**config.mk**
```make
export PLATFORM = ihp-sg13g2
export DESIGN_NAME = add_operand_tx_flat
export DESIGN_NICKNAME = d
export VERILOG_FILES = /design/src/rtl/noc_flit_pkg.sv /design/src/rtl/add_operand_tx_if.sv /design/src/rtl/flit_pair_fifo.sv /design/src/rtl/add_operand_tx.sv /design/src/flat_wrapper.sv
export SDC_FILE = /design/constraint.sdc
export NUM_CORES = 1
export LEC_CHECK = 0
export ABC_AREA = 0
export BUFFER_PORTS_ARGS = -buffer_cell sg13g2_buf_2
export CAP_MARGIN = 20
export CORE_ASPECT_RATIO = 0.5
export CORE_UTILIZATION = 55
export CTS_CLUSTER_DIAMETER = 60
export CTS_CLUSTER_SIZE = 8
export DETAILED_ROUTE_END_ITERATION = 8
export MAX_ROUTING_LAYER = Metal4
export PLACE_DENSITY = 0.79
export SLEW_MARGIN = 25
export SYNTH_ARGS = -nofsm -noshare
export SYNTH_HDL_FRONTEND = slang
export SYNTH_HIERARCHICAL = 1
export SYNTH_SLANG_ARGS = --single-unit
```
**constraint.sdc**
```tcl
create_clock -name clk -period 1.9 [get_ports clk]
set_input_delay 0.285 -clock clk [delete_from_list [all_inputs] [get_ports clk]]
set_output_delay 0.285 -clock clk [all_outputs]
set_load 0.02 [all_outputs]
```
**src/rtl/noc_flit_pkg.sv**
```systemverilog
// Shared flit layout, state encoding and flit builder for the add-node transmit path.
package noc_flit_pkg;
  localparam int unsigned FLIT_W  = 71;
  localparam int unsigned VALID_B = 70;
  localparam int unsigned HEAD_B  = 69;
  localparam int unsigned DEST_HI = 68;
  localparam int unsigned DEST_LO = 65;
  localparam int unsigned OPSEL_B = 64;
  localparam int unsigned DATA_W  = 64;
  localparam int unsigned DEST_W  = DEST_HI - DEST_LO + 1;

  localparam logic OPSEL_A     = 1'b0;
  localparam logic OPSEL_B_VAL = 1'b1;

  typedef enum logic [1:0] {IDLE, SEND_A, SEND_B} tx_state_t;

  typedef logic [FLIT_W-1:0] flit_t;

  typedef struct packed {
    logic [DEST_W-1:0] dest;
    logic [DATA_W-1:0] b;
    logic [DATA_W-1:0] a;
  } pair_t;

  localparam int unsigned PAIR_W = $bits(pair_t);

  function automatic flit_t make_flit(input logic [DEST_W-1:0] dest,
                                      input logic              opsel,
                                      input logic [DATA_W-1:0] data);
    flit_t f;
    f                   = '0;
    f[VALID_B]          = 1'b1;
    f[HEAD_B]           = 1'b1;
    f[DEST_HI:DEST_LO]  = dest;
    f[OPSEL_B]          = opsel;
    f[DATA_W-1:0]       = data;
    return f;
  endfunction
endpackage

```
**src/rtl/add_operand_tx_if.sv**
```systemverilog
// Producer-side operand handshake and router-side flit handshake of the injector.
interface add_operand_tx_if;
  import noc_flit_pkg::*;

  logic              op_valid;
  logic              op_ready;
  logic [DATA_W-1:0] op_a;
  logic [DATA_W-1:0] op_b;
  logic [DEST_W-1:0] op_dest;
  flit_t             flit_out;
  logic              flit_valid;
  logic              net_ready;

  // slave is the injector itself; master is the producer/router environment
  modport slave (
    input  op_valid, op_a, op_b, op_dest, net_ready,
    output op_ready, flit_out, flit_valid
  );

  modport master (
    output op_valid, op_a, op_b, op_dest, net_ready,
    input  op_ready, flit_out, flit_valid
  );
endinterface

```
**src/rtl/flit_pair_fifo.sv**
```systemverilog
// Show-ahead synchronous FIFO for operand pairs; pushes are refused while full.
module flit_pair_fifo #(
  parameter int unsigned WIDTH = 132,
  parameter int unsigned DEPTH = 4
) (
  input  logic             clk,
  input  logic             reset_n,
  input  logic             push,
  input  logic             pop,
  input  logic [WIDTH-1:0] din,
  output logic [WIDTH-1:0] dout,
  output logic             full,
  output logic             empty
);
  localparam int unsigned AW = $clog2(DEPTH);

  logic [WIDTH-1:0] mem [DEPTH];
  logic [AW:0]      wr_ptr;
  logic [AW:0]      rd_ptr;
  logic             do_push;
  logic             do_pop;

  assign do_push = push && !full;
  assign do_pop  = pop && !empty;

  always_ff @(posedge clk) begin
    if (!reset_n) begin
      wr_ptr <= '0;
      rd_ptr <= '0;
    end else begin
      if (do_push) wr_ptr <= wr_ptr + 1'b1;
      if (do_pop)  rd_ptr <= rd_ptr + 1'b1;
    end
  end

  always_ff @(posedge clk) begin
    if (do_push) mem[wr_ptr[AW-1:0]] <= din;
  end

  // extra pointer bit distinguishes full from empty when the indices match
  assign dout  = mem[rd_ptr[AW-1:0]];
  assign empty = (wr_ptr == rd_ptr);
  assign full  = (wr_ptr[AW] != rd_ptr[AW]) && (wr_ptr[AW-1:0] == rd_ptr[AW-1:0]);
endmodule

```
**src/rtl/add_operand_tx.sv**
```systemverilog
// Operand-pair injector: buffers (A, B, dest) pairs and serialises each as an A flit
// followed by a B flit onto the mesh, one registered flit per transfer.
module add_operand_tx
  import noc_flit_pkg::*;
#(
  parameter int unsigned DEPTH = 4,
  parameter int unsigned CNT_W = 16
) (
  input  logic             clk,
  input  logic             reset_n,
  add_operand_tx_if.slave  bus,
  output logic             busy,
  output logic [CNT_W-1:0] pairs_sent
);
  tx_state_t         state_q, state_d;
  flit_t             flit_q, flit_d;
  logic [DEST_W-1:0] hold_dest, hold_dest_d;
  logic [DATA_W-1:0] hold_b, hold_b_d;
  pair_t             fifo_dout;
  logic              fifo_full;
  logic              fifo_empty;
  logic              pop;
  logic              cnt_inc;
  logic              xfer;

  flit_pair_fifo #(
    .WIDTH (PAIR_W),
    .DEPTH (DEPTH)
  ) u_fifo (
    .clk     (clk),
    .reset_n (reset_n),
    .push    (bus.op_valid),
    .pop     (pop),
    .din     ({bus.op_dest, bus.op_b, bus.op_a}),
    .dout    (fifo_dout),
    .full    (fifo_full),
    .empty   (fifo_empty)
  );

  assign xfer           = flit_q[VALID_B] && bus.net_ready;
  assign bus.op_ready   = !fifo_full;
  assign bus.flit_out   = flit_q;
  assign bus.flit_valid = flit_q[VALID_B];
  assign busy           = !fifo_empty || (state_q != IDLE);

  always_ff @(posedge clk) begin
    if (!reset_n) begin
      state_q    <= IDLE;
      flit_q     <= '0;
      hold_dest  <= '0;
      hold_b     <= '0;
      pairs_sent <= '0;
    end else begin
      state_q   <= state_d;
      flit_q    <= flit_d;
      hold_dest <= hold_dest_d;
      hold_b    <= hold_b_d;
      if (cnt_inc) pairs_sent <= pairs_sent + 1'b1;
    end
  end

  always_comb begin
    state_d     = state_q;
    flit_d      = flit_q;
    hold_dest_d = hold_dest;
    hold_b_d    = hold_b;
    pop         = 1'b0;
    cnt_inc     = 1'b0;
    unique case (state_q)
      IDLE: begin
        if (!fifo_empty) begin
          pop     = 1'b1;
          state_d = SEND_A;
        end
      end
      SEND_A: begin
        if (xfer) begin
          flit_d  = make_flit(hold_dest, OPSEL_B_VAL, hold_b);
          state_d = SEND_B;
        end
      end
      SEND_B: begin
        if (xfer) begin
          cnt_inc = 1'b1;
          if (!fifo_empty) begin
            pop     = 1'b1;
            state_d = SEND_A;
          end else begin
            flit_d  = '0;
            state_d = IDLE;
          end
        end
      end
      default: begin
        flit_d  = '0;
        state_d = IDLE;
      end
    endcase
    // a pop always loads the A flit directly; only dest and B need holding
    if (pop) begin
      flit_d      = make_flit(fifo_dout.dest, OPSEL_A, fifo_dout.a);
      hold_dest_d = fifo_dout.dest;
      hold_b_d    = fifo_dout.b;
    end
  end
endmodule

```
**src/flat_wrapper.sv**
```systemverilog
// flat-port wrapper written by rule: the top's interface ports become plain ports
module add_operand_tx_flat import noc_flit_pkg::*;
#(
  parameter int unsigned DEPTH = 4,
  parameter int unsigned CNT_W = 16
)
  (clk, reset_n, busy, pairs_sent, bus_op_valid, bus_op_a, bus_op_b, bus_op_dest, bus_net_ready, bus_op_ready, bus_flit_out, bus_flit_valid);
  add_operand_tx_if bus_i ();
  input  logic clk;
  input  logic reset_n;
  output logic busy;
  output logic [CNT_W-1:0] pairs_sent;
  input wire logic [$bits(bus_i.op_valid)-1:0] bus_op_valid;
  input wire logic [$bits(bus_i.op_a)-1:0] bus_op_a;
  input wire logic [$bits(bus_i.op_b)-1:0] bus_op_b;
  input wire logic [$bits(bus_i.op_dest)-1:0] bus_op_dest;
  input wire logic [$bits(bus_i.net_ready)-1:0] bus_net_ready;
  output wire logic [$bits(bus_i.op_ready)-1:0] bus_op_ready;
  output wire logic [$bits(bus_i.flit_out)-1:0] bus_flit_out;
  output wire logic [$bits(bus_i.flit_valid)-1:0] bus_flit_valid;
  assign bus_i.op_valid = bus_op_valid;
  assign bus_i.op_a = bus_op_a;
  assign bus_i.op_b = bus_op_b;
  assign bus_i.op_dest = bus_op_dest;
  assign bus_i.net_ready = bus_net_ready;
  assign bus_op_ready = bus_i.op_ready;
  assign bus_flit_out = bus_i.flit_out;
  assign bus_flit_valid = bus_i.flit_valid;
  add_operand_tx #(.DEPTH(DEPTH), .CNT_W(CNT_W)) u_core (.clk(clk), .reset_n(reset_n), .bus(bus_i), .busy(busy), .pairs_sent(pairs_sent));
endmodule
```
# --- Word level (Yosys, flattened, before mapping) ---
# Memories as Yosys holds them, arrays and structs flattened. A register that Yosys moved wholly into a read port is not among the register bits.
# Index checks and enable logic that the tools add are counted.
word_totals:
  ramBits: 528
  reg_bits: 163
  output_inout_bits: 90
  in_bits: 136
  mem_count: 1
mem_list:
  columns: ["name", "words", "width", "rd", "rd_ports_with_merged_regs", "write_ports", "line", "text"]
  rows:
  - ["u_core.u_fifo.mem", 4, 132, 1, 1, 1, "flit_pair_fifo.sv:17", "logic [WIDTH-1:0] mem [DEPTH];"]
op_classes:
  n_reduce_logical: 13
  addsub: 3
  muxes: 19
  bitwise: 2
  n_eq_ne: 13
ops:
  columns: ["op", "count"]
  rows:
  - ["$mux 71", 4]
  - ["$pmux 71 s3", 1]
  - ["$add 16x1->16 const B", 1]
  - ["$mux 2", 5]
  - ["$ne 3x2->1 const B", 3]
  - ["$reduce_and 4->1", 2]
  - ["$mux 1", 7]
  - ["$add 3x1->3 const B", 2]
  - ["$ne 2x1->1 const B", 3]
  - ["$pmux 2 s3", 1]
  - ["$logic_and 1x1->1", 4]
  - ["$ne 2x2->1 const B", 2]
  - ["$eq 3x3->1", 1]
  - ["$reduce_and 3->1", 1]
  - ["$eq 2x1->1 const B", 1]
  - ["$eq 2x2->1", 1]
  - ["$eq 2x2->1 const B", 1]
  - ["$logic_not 1->1", 2]
  - ["$logic_not 2->1", 1]
  - ["$not 1->1", 2]
  - ["$pmux 1 s2", 1]
  - ["$reduce_bool 2->1", 1]
  - ["$reduce_or 2->1", 1]
  - ["$logic_or 1x1->1", 1]
  - ["$ne 1x1->1", 1]

# --- Logic depth before layout (Yosys ltp) ---
# Gate-level depths: netlist of the first run.
depth:
  depth_word: 7
  ltp_mapped: 12
  mapped_depth_nobuf: 7

# --- Cells and area by module ---
# The synthesis of the first run kept the hierarchy.
by_module_without_submodules:
  columns: ["mod", "instances", "cells_per_inst", "area_each_um2"]
  rows:
  - ["flit_pair_fifo", 1, 1329, 43075.7]
  - ["add_operand_tx", 1, 776, 13555.8]

# --- Worst setup path before layout of the first run ---
# OpenSTA, ideal clock, no wires.
synth_timing:
  kind: "register to register"
  start: "reg u_core.u_fifo.wr_ptr[0]"
  end: "reg u_core.u_fifo.rd_ptr[2]"
  synth_period_minus_slack_ns: 1.502
  setup_ns: 0.124
  path_buffers: 5
  arrival_ns: 1.378
  path_slack_ns: 0.398
  stages_incl_launch_ff: 13
  cell_sequence: "dfrbpq_1 -> buf_8 -> xor2_1 -> nor3_1 -> buf_1 -> or2_1 -> a21oi_2 -> buf_4 -> buf_4 -> buf_4 -> nand3_1 -> or3_1 -> a21oi_1"
synth_between:
  elab_chain_cells: 5
  elab_cells_between_ends: 6
synth_lines:
  columns: ["element", "line", "text"]
  rows:
  - ["start, declared", "flit_pair_fifo.sv:18", "logic [AW:0] wr_ptr;"]
  - ["start signal, assigned", "flit_pair_fifo.sv:31", "if (do_push) wr_ptr <= wr_ptr + 1'b1;"]
  - ["$eq 3x3->1 *", "flit_pair_fifo.sv:42", "assign empty = (wr_ptr == rd_ptr);"]
  - ["named net u_core.fifo_empty", "add_operand_tx.sv:21", "logic fifo_empty;"]
  - ["$mux 1 *", "add_operand_tx.sv:71, add_operand_tx.sv:85", null]
  - ["$mux 1", "add_operand_tx.sv:83", "if (xfer) begin"]
  - ["$pmux 1 s2 *", "add_operand_tx.sv:69", "unique case (state_q)"]
  - ["named net u_core.pop", "add_operand_tx.sv:22", "logic pop;"]
  - ["$logic_and 1x1->1 *", "flit_pair_fifo.sv:24", "assign do_pop = pop && !empty;"]
  - ["end signal, assigned", "flit_pair_fifo.sv:32", "if (do_pop) rd_ptr <= rd_ptr + 1'b1;"]
  - ["end, declared", "flit_pair_fifo.sv:19", "logic [AW:0] rd_ptr;"]
# Mark *: on every way through the listed nets, which the timed path passes. The rest lies on a longest branch.
# A chain may end at the register's enable or synchronous reset.

# --- Worst setup path in the final report of the first run ---
layout_timing:
  start: "reg u_core.u_fifo.wr_ptr[0]"
  end: "reg u_core.flit_q[35], in the netlist u_core/bus.flit_out[35]"
layout_between:
  elab_chain_cells: 6
  elab_cells_between_ends: 10
layout_lines:
  columns: ["element", "line", "text"]
  rows:
  - ["$eq 3x3->1 *", "flit_pair_fifo.sv:42", null]
  - ["named net u_core.fifo_empty", "add_operand_tx.sv:21", null]
  - ["$mux 1", "add_operand_tx.sv:71, add_operand_tx.sv:85", null]
  - ["$mux 1", "add_operand_tx.sv:83", null]
  - ["$pmux 1 s2", "add_operand_tx.sv:69", null]
  - ["$ne 3x2->1 (no line) or $ne 2x2->1 (tied branches)", null, null]
  - ["$reduce_and 4->1 (no line)", null, null]
  - ["end signal, assigned", "add_operand_tx.sv:55", "flit_q <= flit_d;"]
  - ["end, declared", "add_operand_tx.sv:16", "flit_t flit_q, flit_d;"]
# Marked as above.

==> results.tsv, run 1 <==
stage	metric	value	unit
run_status	outcome	finished, violations left	
run_status	failing checks	fanout limit	
synth	area share of and/or/nand/nor cells after synthesis	0.0373	
grt	first-pass GRT wire length	155	mm
power	Tot Pwr	44.5	mW
clocking	later-pin clock latency in the skew report	0.33	ns
timing	max-fanout violation count	1	
timing	Slew Limit Headroom	0.827	
clocking	clock sinks	692	
cells_and_area	area grow syn2layout	21.6	%
synth	Syn Inst Count	2105	
clocking	cells resized by post-CTS repair	0	
power	VDD IR-drop max	13.0	mV
timing	Slew Viols, Final	0	
setup_path	Req. time, crit path	2.10	ns
floorplan	I/O pins	226	
setup_path	Worst setup EP type	register	
grt	antenna violations before repair	0	
routing	drt total wl	102	mm
floorplan	die area	128000	sq um
timing	actual slew at the worst max-slew pin	0.434	ns
routing	DR vias	19100	
cells_and_area	Non-Filler Instances	3246	
cells_and_area	Finished Cell Area	68900	sq um
power	Static Leak	2540	nW
floorplan	Rows	59	
floorplan	TAP cells	0	
timing	Final Cycle Share	0.912	
clocking	CTS Buf Count	105	
setup_path	CP max stage cell	nor3_1	
clocking	CTS tree	built	
timing	setup TNS	0	ns
routing	WL/cell	31.3	microns
power	power per cell area	646	nW/um^2
setup_path	Worst Setup SP	u_core/u_fifo/wr_ptr[0]	
timing	fin crit period	1.73	ns
timing	Max Fclk	577	MHz
synth	fraction of synthesized area in multiplexers	0.259	
clocking	setup bufs post-CTS	0	
timing	Worst Skew	0.00732	ns
grt	gr usage total	0.139	
run	Max Cap Viol	0	
floorplan	Die Ht	262	microns
setup_path	reg2reg start	u_core/u_fifo/wr_ptr[0]	
grt	total congestion overflow	0	
cells_and_area	# diodes	0	
clocking	Post-CTS Hold Buffers	0	
floorplan	Core Footprint	101000	sq um
place	routability cong.	0.575	
synth	post-synthesis xor/xnor area fraction	0.00282	
setup_path	worst setup path class	register to register	
timing	final setup vio count	0	
synth	largest family of logic cells by synthesized area	multiplexers	
routing	Via-to-Cell Ratio	5.88	
timing	final hold vios	0	
cells_and_area	share of layout cells above drive strength 1	0.138	
synth	Yosys warning count	5	
synth	synthesized area	56600	sq um
clocking	Clock transition at path regs	0.03	ns
grt	vias in the first global route	21000	
setup_path	CP Max Fanout	7	
routing	ANT nets after route	0	
setup_path	peak per-stage delay on the critical path	0.28	ns
floorplan	Starting Density	0.560	
routing	Initial DRC Count	964	
clocking	Longest Clk Path Bufs	3	
synth	library cells used by synthesis	35	
clocking	Root Driver	buf_16	
setup_path	crit path cell chain	xor2_1 -> nor3_1 -> or2_1 -> a21oi_2 -> buf_8 -> buf_1 -> buf_1 -> a221oi_1 -> a221oi_1	
routing	DRC viols	0	
place	DP Area	63700	sq um
synth	post-synthesis sequential area ratio	0.599	
timing	RSZ-0062 raised after global routing	no	
place	PortBufs	225	
grt	largest net degree at the start of global routing	17	
hold_path	Hold Path Origin	bus_op_a[57]	
place	Inst Count DP	3130	
cells_and_area	most frequent cells in the layout	dfrbpq_1, tiehi, mux2_1	
setup_path	arrival time at the worst endpoint	1.93	ns
synth	Yosys reg bits	692	
synth	ys flop type	dfrbpq_1	
setup_path	Worst setup SP type	register	
place	HPWL after DPL	77.0	mm
synth	Syn Area/Cell	26.9	sq um
routing	Pre-antenna DRT Iters	6	
cells_and_area	Final nets	3373	
cells_and_area	Layout fillers	4259	
floorplan	die width	489	microns
hold_path	Hold WC Path Type	input port to register	
synth	Compound-Gate Fraction of Synth Area	0.0507	
clocking	H-tree depth	4	
==> synthesized netlist by cell type, types with 6 or more instances <==
| library cell | n | area, sq um |
|---|---|---|
| nand2_1 | 109 | 791 |
| buf_8 | 42 | 991 |
| nand2b_1 | 69 | 626 |
| a221oi_1 | 62 | 900 |
| buf_16 | 10 | 454 |
| a22oi_1 | 37 | 401 |
| nor2_1 | 18 | 131 |
| inv_1 | 44 | 240 |
| buf_2 | 37 | 336 |
| o21ai_1 | 49 | 445 |
| mux2_1 | 532 | 9650 |
| or3_1 | 8 | 102 |
| dfrbpq_1 | 692 | 33900 |
| mux4_1 | 132 | 5030 |
| a21oi_1 | 121 | 1100 |
| xnor2_1 | 8 | 116 |
| buf_4 | 31 | 450 |
| and2_1 | 6 | 54.4 |
| buf_1 | 58 | 421 |
==> state kept, by name (all words and copies together), names as in the netlist, named ones only <==
signal / flops
u_core/pairs_sent: 16
u_core/hold_b: 64
u_core/u_fifo/rd_ptr: 3
u_core/u_fifo/mem: 528
u_core/state_q: 2
u_core/bus.flit_out: 70
u_core/u_fifo/wr_ptr: 3
u_core/hold_dest: 4
==> per-stage QoR <==
step | setup WS, ns | utilization | hold WS, ns
finish | 0.167 | 0.682 | 0.165
global route | 0.0482 | 0.682 | 0.0919
CTS | 0.159 | 0.682 | 0.0841
global placement | 0.259 | 0.630 | 0.290
detailed placement | 0.185 | 0.630 | 0.296
floorplan | 0.398 | - | 0.280
==> kinds of logic (layout without fill, tap and decap cells) <==
group / Yosys count / in the layout
buf+inv: 222 / 673
compound gates: 271 / 271
xor+xnor: 11 / 11
mux: 664 / 664
other cells: 2 / 692
simple gates: 243 / 243
flops: 692 / 692
==> final cells by class <==
type                            count  area (sq um)  area share
Sequential cell                   692         33900       0.492
Clock inverter                      2          18.1    0.000263
Clock buffer                      114          5170      0.0751
Multi-Input combinational cell   1189         19800       0.288
Inverter                           44           240     0.00348
Tie cell                          692          5020      0.0729
Timing Repair Buffer              513          4700      0.0682
==> final timing paths <==
check	end	slack [ns]	cells past startpoint
setup / recovery	u_core/bus.flit_out[35]	0.17	9
hold / removal	u_core/u_fifo/mem[2][57]	0.16	2
setup reg to reg	u_core/bus.flit_out[35]	0.17	9
hold reg to reg	u_core/bus.flit_out[66]	0.30	2
==> critical path: cells and delay by family (launching register included) <==
kind	cells	cell delay, ns
buf+inv	3	0.38
simple gates	2	0.45
xor+xnor	1	0.14
compound gates	3	0.38
flops	1	0.25
==> routing by layer <==
layer | GRT usage | wire length [microns] | vias to the layer above
Metal1 | - | - | 9995
Metal5 | - | 0 | -
Metal3 | 0.153 | 41600 | 265
Metal4 | 0.00279 | 1750 | 0
Metal2 | 0.258 | 58300 | 8827
==> where the power goes <==
part	switching (mW)	internal [mW]	total [mW]
registers	1.30	24.2	25.5
logic	2.55	3.39	5.93
clock network	4.33	8.71	13.0
total	8.17	36.3	44.5
No activity file was read; power rests on OpenSTA's default activity.
==> run 2, diff against run 1 <==
Settings changed: ABC_CLOCK_PERIOD_IN_PS set to 1900, CORE_MARGIN set to 22.
==> run 2 against run 1 <==
Against the previous run: the run still ends with fanout limit unresolved; via count down 0.30%; core utilization about the same; worst hold slack worse by 0.0029 ns; critical path depth down 1; critical path type unchanged; largest power group unchanged; highest routed layer unchanged.
==> results.tsv, run 2 (synthesis gave the netlist of run 1 again) <==
stage	metric	value	unit	change
setup_path	reg2reg start	u_core/u_fifo/wr_ptr[0]		
cells_and_area	Layout fillers	4224		-0.82%
timing	actual slew at the worst max-slew pin	0.365	ns	-0.0686 ns
routing	Metal3 wire len	41.7	mm	+0.14%
run	Max Cap Viol	0		unchanged
routing	WL/cell	31.2	microns	-0.26%
timing	Final Cycle Share	0.875		-0.0366
power	Static Leak	2560	nW	+0.78%
run_status	outcome	finished, violations left		
grt	first-pass GRT wire length	155	mm	-0.13%
hold_path	Hold Path Origin	bus_op_a[49]		
power	VDD IR-drop max	16.6	mV	+28%
clocking	setup bufs post-CTS	0		unchanged
setup_path	Reg2Reg Setup Slack	0.24	ns	+0.07 ns
floorplan	I/O pins	226		unchanged
floorplan	TAP cells	0		unchanged
power	Tot Pwr	44.4	mW	-0.25%
routing	Metal4 Routed Length	2.05	mm	+18%
run_status	failing checks	fanout limit		
cells_and_area	area grow syn2layout	21.7	%	about the same
place	routability cong.	0.626		+8.8%
routing	Pre-antenna DRT Iters	5		-1
cells_and_area	Finished Cell Area	68900	sq um	about the same
setup_path	Worst setup SP type	register		
power	power per cell area	644	nW/um^2	-0.33%
clocking	Post-CTS Hold Buffers	0		unchanged
place	HPWL after DPL	77.0	mm	about the same
place	DP Area	63800	sq um	+0.18%
floorplan	Die Ht	271	microns	+3.4%
timing	Worst Skew	0.0121	ns	+0.00479 ns
setup_path	reg2reg path depth	8		-1
setup_path	worst setup path class	register to register		
grt	antenna violations before repair	0		unchanged
floorplan	Starting Density	0.560		-0.000593
setup_path	Worst setup EP type	register		
routing	Initial DRC Count	797		-17%
timing	max-fanout violation count	1		unchanged
hold_path	hold path cells	2		unchanged
floorplan	die width	498	microns	+1.8%
clocking	Clock transition at path regs	0.02	ns	about the same
cells_and_area	Reg area	33900	sq um	unchanged
clocking	CTS Buf Count	104		-0.95%
clocking	CTS tree	built		
hold_path	hold endpoint	u_core/u_fifo/mem[2][49]		
timing	final setup vio count	0		unchanged
setup_path	Worst Setup SP	u_core/u_fifo/wr_ptr[0]		
cells_and_area	Final nets	3365		-0.24%
timing	fin crit period	1.66	ns	-0.0695 ns
routing	ANT nets after route	0		unchanged
routing	wl on Metal2	57.4	mm	-1.6%
setup_path	Reg-to-Reg End	u_core/bus.flit_out[40]		
timing	Slew Limit Headroom	0.854		+0.0274
floorplan	Core Footprint	101000	sq um	+0.11%
clocking	H-tree depth	4		unchanged
place	PortBufs	225		unchanged
floorplan	Rows	59		unchanged
cells_and_area	Multi-input gate area	19800	sq um	unchanged
timing	RSZ-0062 raised after global routing	no		
cells_and_area	most frequent cells in the layout	dfrbpq_1, tiehi, mux2_1		
setup_path	arrival time at the worst endpoint	1.84	ns	-0.09 ns
timing	Max Fclk	601	MHz	+4.2%
clocking	later-pin clock latency in the skew report	0.34	ns	about the same
clocking	Longest Clk Path Bufs	3		unchanged
clocking	Root Driver	buf_16		
routing	DR vias	19000		-0.30%
clocking	cells resized by post-CTS repair	0		unchanged
setup_path	Req. time, crit path	2.08	ns	-0.02 ns
cells_and_area	Largest register FFs	528		unchanged
timing	final hold vios	0		unchanged
grt	vias in the first global route	21100		+0.42%
grt	total congestion overflow	0		unchanged
grt	gr usage total	0.133		-0.00640
timing	Slew Viols, Final	0		unchanged
floorplan	die area	135000	sq um	+5.3%
cells_and_area	# diodes	0		unchanged
setup_path	CP Max Fanout	8		+1
routing	drt total wl	101	mm	-0.54%
routing	Via-to-Cell Ratio	5.88		about the same
timing	setup TNS	0	ns	unchanged
routing	DRC viols	0		unchanged
hold_path	Hold WC Path Type	input port to register		
grt	largest net degree at the start of global routing	17		unchanged
clocking	clock sinks	692		unchanged
cells_and_area	share of layout cells above drive strength 1	0.141		+0.00347
==> run 2: changes by cell type in the layout (fill, tap and decap cells not counted), sizes merged <==
cell	before	now
buf	627	619
inv	46	45
==> run 2: metal layers <==
metal | global-route usage | share of wire | up-vias
Metal1 | - | - | 9993
Metal3 | 0.145 | 0.41 | 252
Metal5 | - | 0 | -
Metal2 | 0.248 | 0.57 | 8785
Metal4 | 0.00303 | 0.020 | 0
==> run 2: worst max-delay path, cell delays in order, from the launching register on <==
cell,delay (ns)
dfrbpq_1,0.24
xor2_1,0.17
nor3_1,0.09
or2_1,0.13
a21oi_2,0.21
buf_4,0.21
buf_1,0.17
a221oi_1,0.12
a221oi_1,0.17
==> run 2: worst max-delay path by stage <==
stage	endpoint	slack, ns	cells after the start
detailed placement	u_core/bus.flit_out[15]	0.26	7
global placement	u_core/bus.flit_out[25]	0.30	7
finish	u_core/bus.flit_out[40]	0.24	8
CTS	u_core/bus.flit_out[40]	0.28	8
floorplan	u_core/u_fifo/rd_ptr[2]	0.40	12
global route	u_core/bus.flit_out[35]	0.14	8
==> run 2: cell type report <==
class | count | share of cell area
Tie cell | 692 | 0.0729
Timing Repair Buffer | 506 | 0.0697
Inverter | 44 | 0.00347
Sequential cell | 692 | 0.492
Multi-Input combinational cell | 1189 | 0.288
Clock inverter | 1 | 0.000158
Clock buffer | 113 | 0.0744
==> run 2: where the power goes <==
| part | switching, mW | total, mW | internal, mW |
|---|---|---|---|
| combinational | 2.53 | 5.92 | 3.40 |
| clock | 4.30 | 12.9 | 8.63 |
| sequential | 1.30 | 25.5 | 24.2 |
==> run 2: per-stage QoR <==
stage | utilization | instances | hold WS [ns] | setup slack, ns
2_1_floorplan | - | 2795 | 0.280 | 0.398
3_3_place_gp | 0.631 | 3123 | 0.283 | 0.297
3_5_place_dp | 0.631 | 3123 | 0.296 | 0.255
4_1_cts | 0.681 | 3237 | 0.0876 | 0.281
5_1_grt | 0.681 | 3237 | 0.0802 | 0.138
6_report | 0.681 | 3237 | 0.162 | 0.237
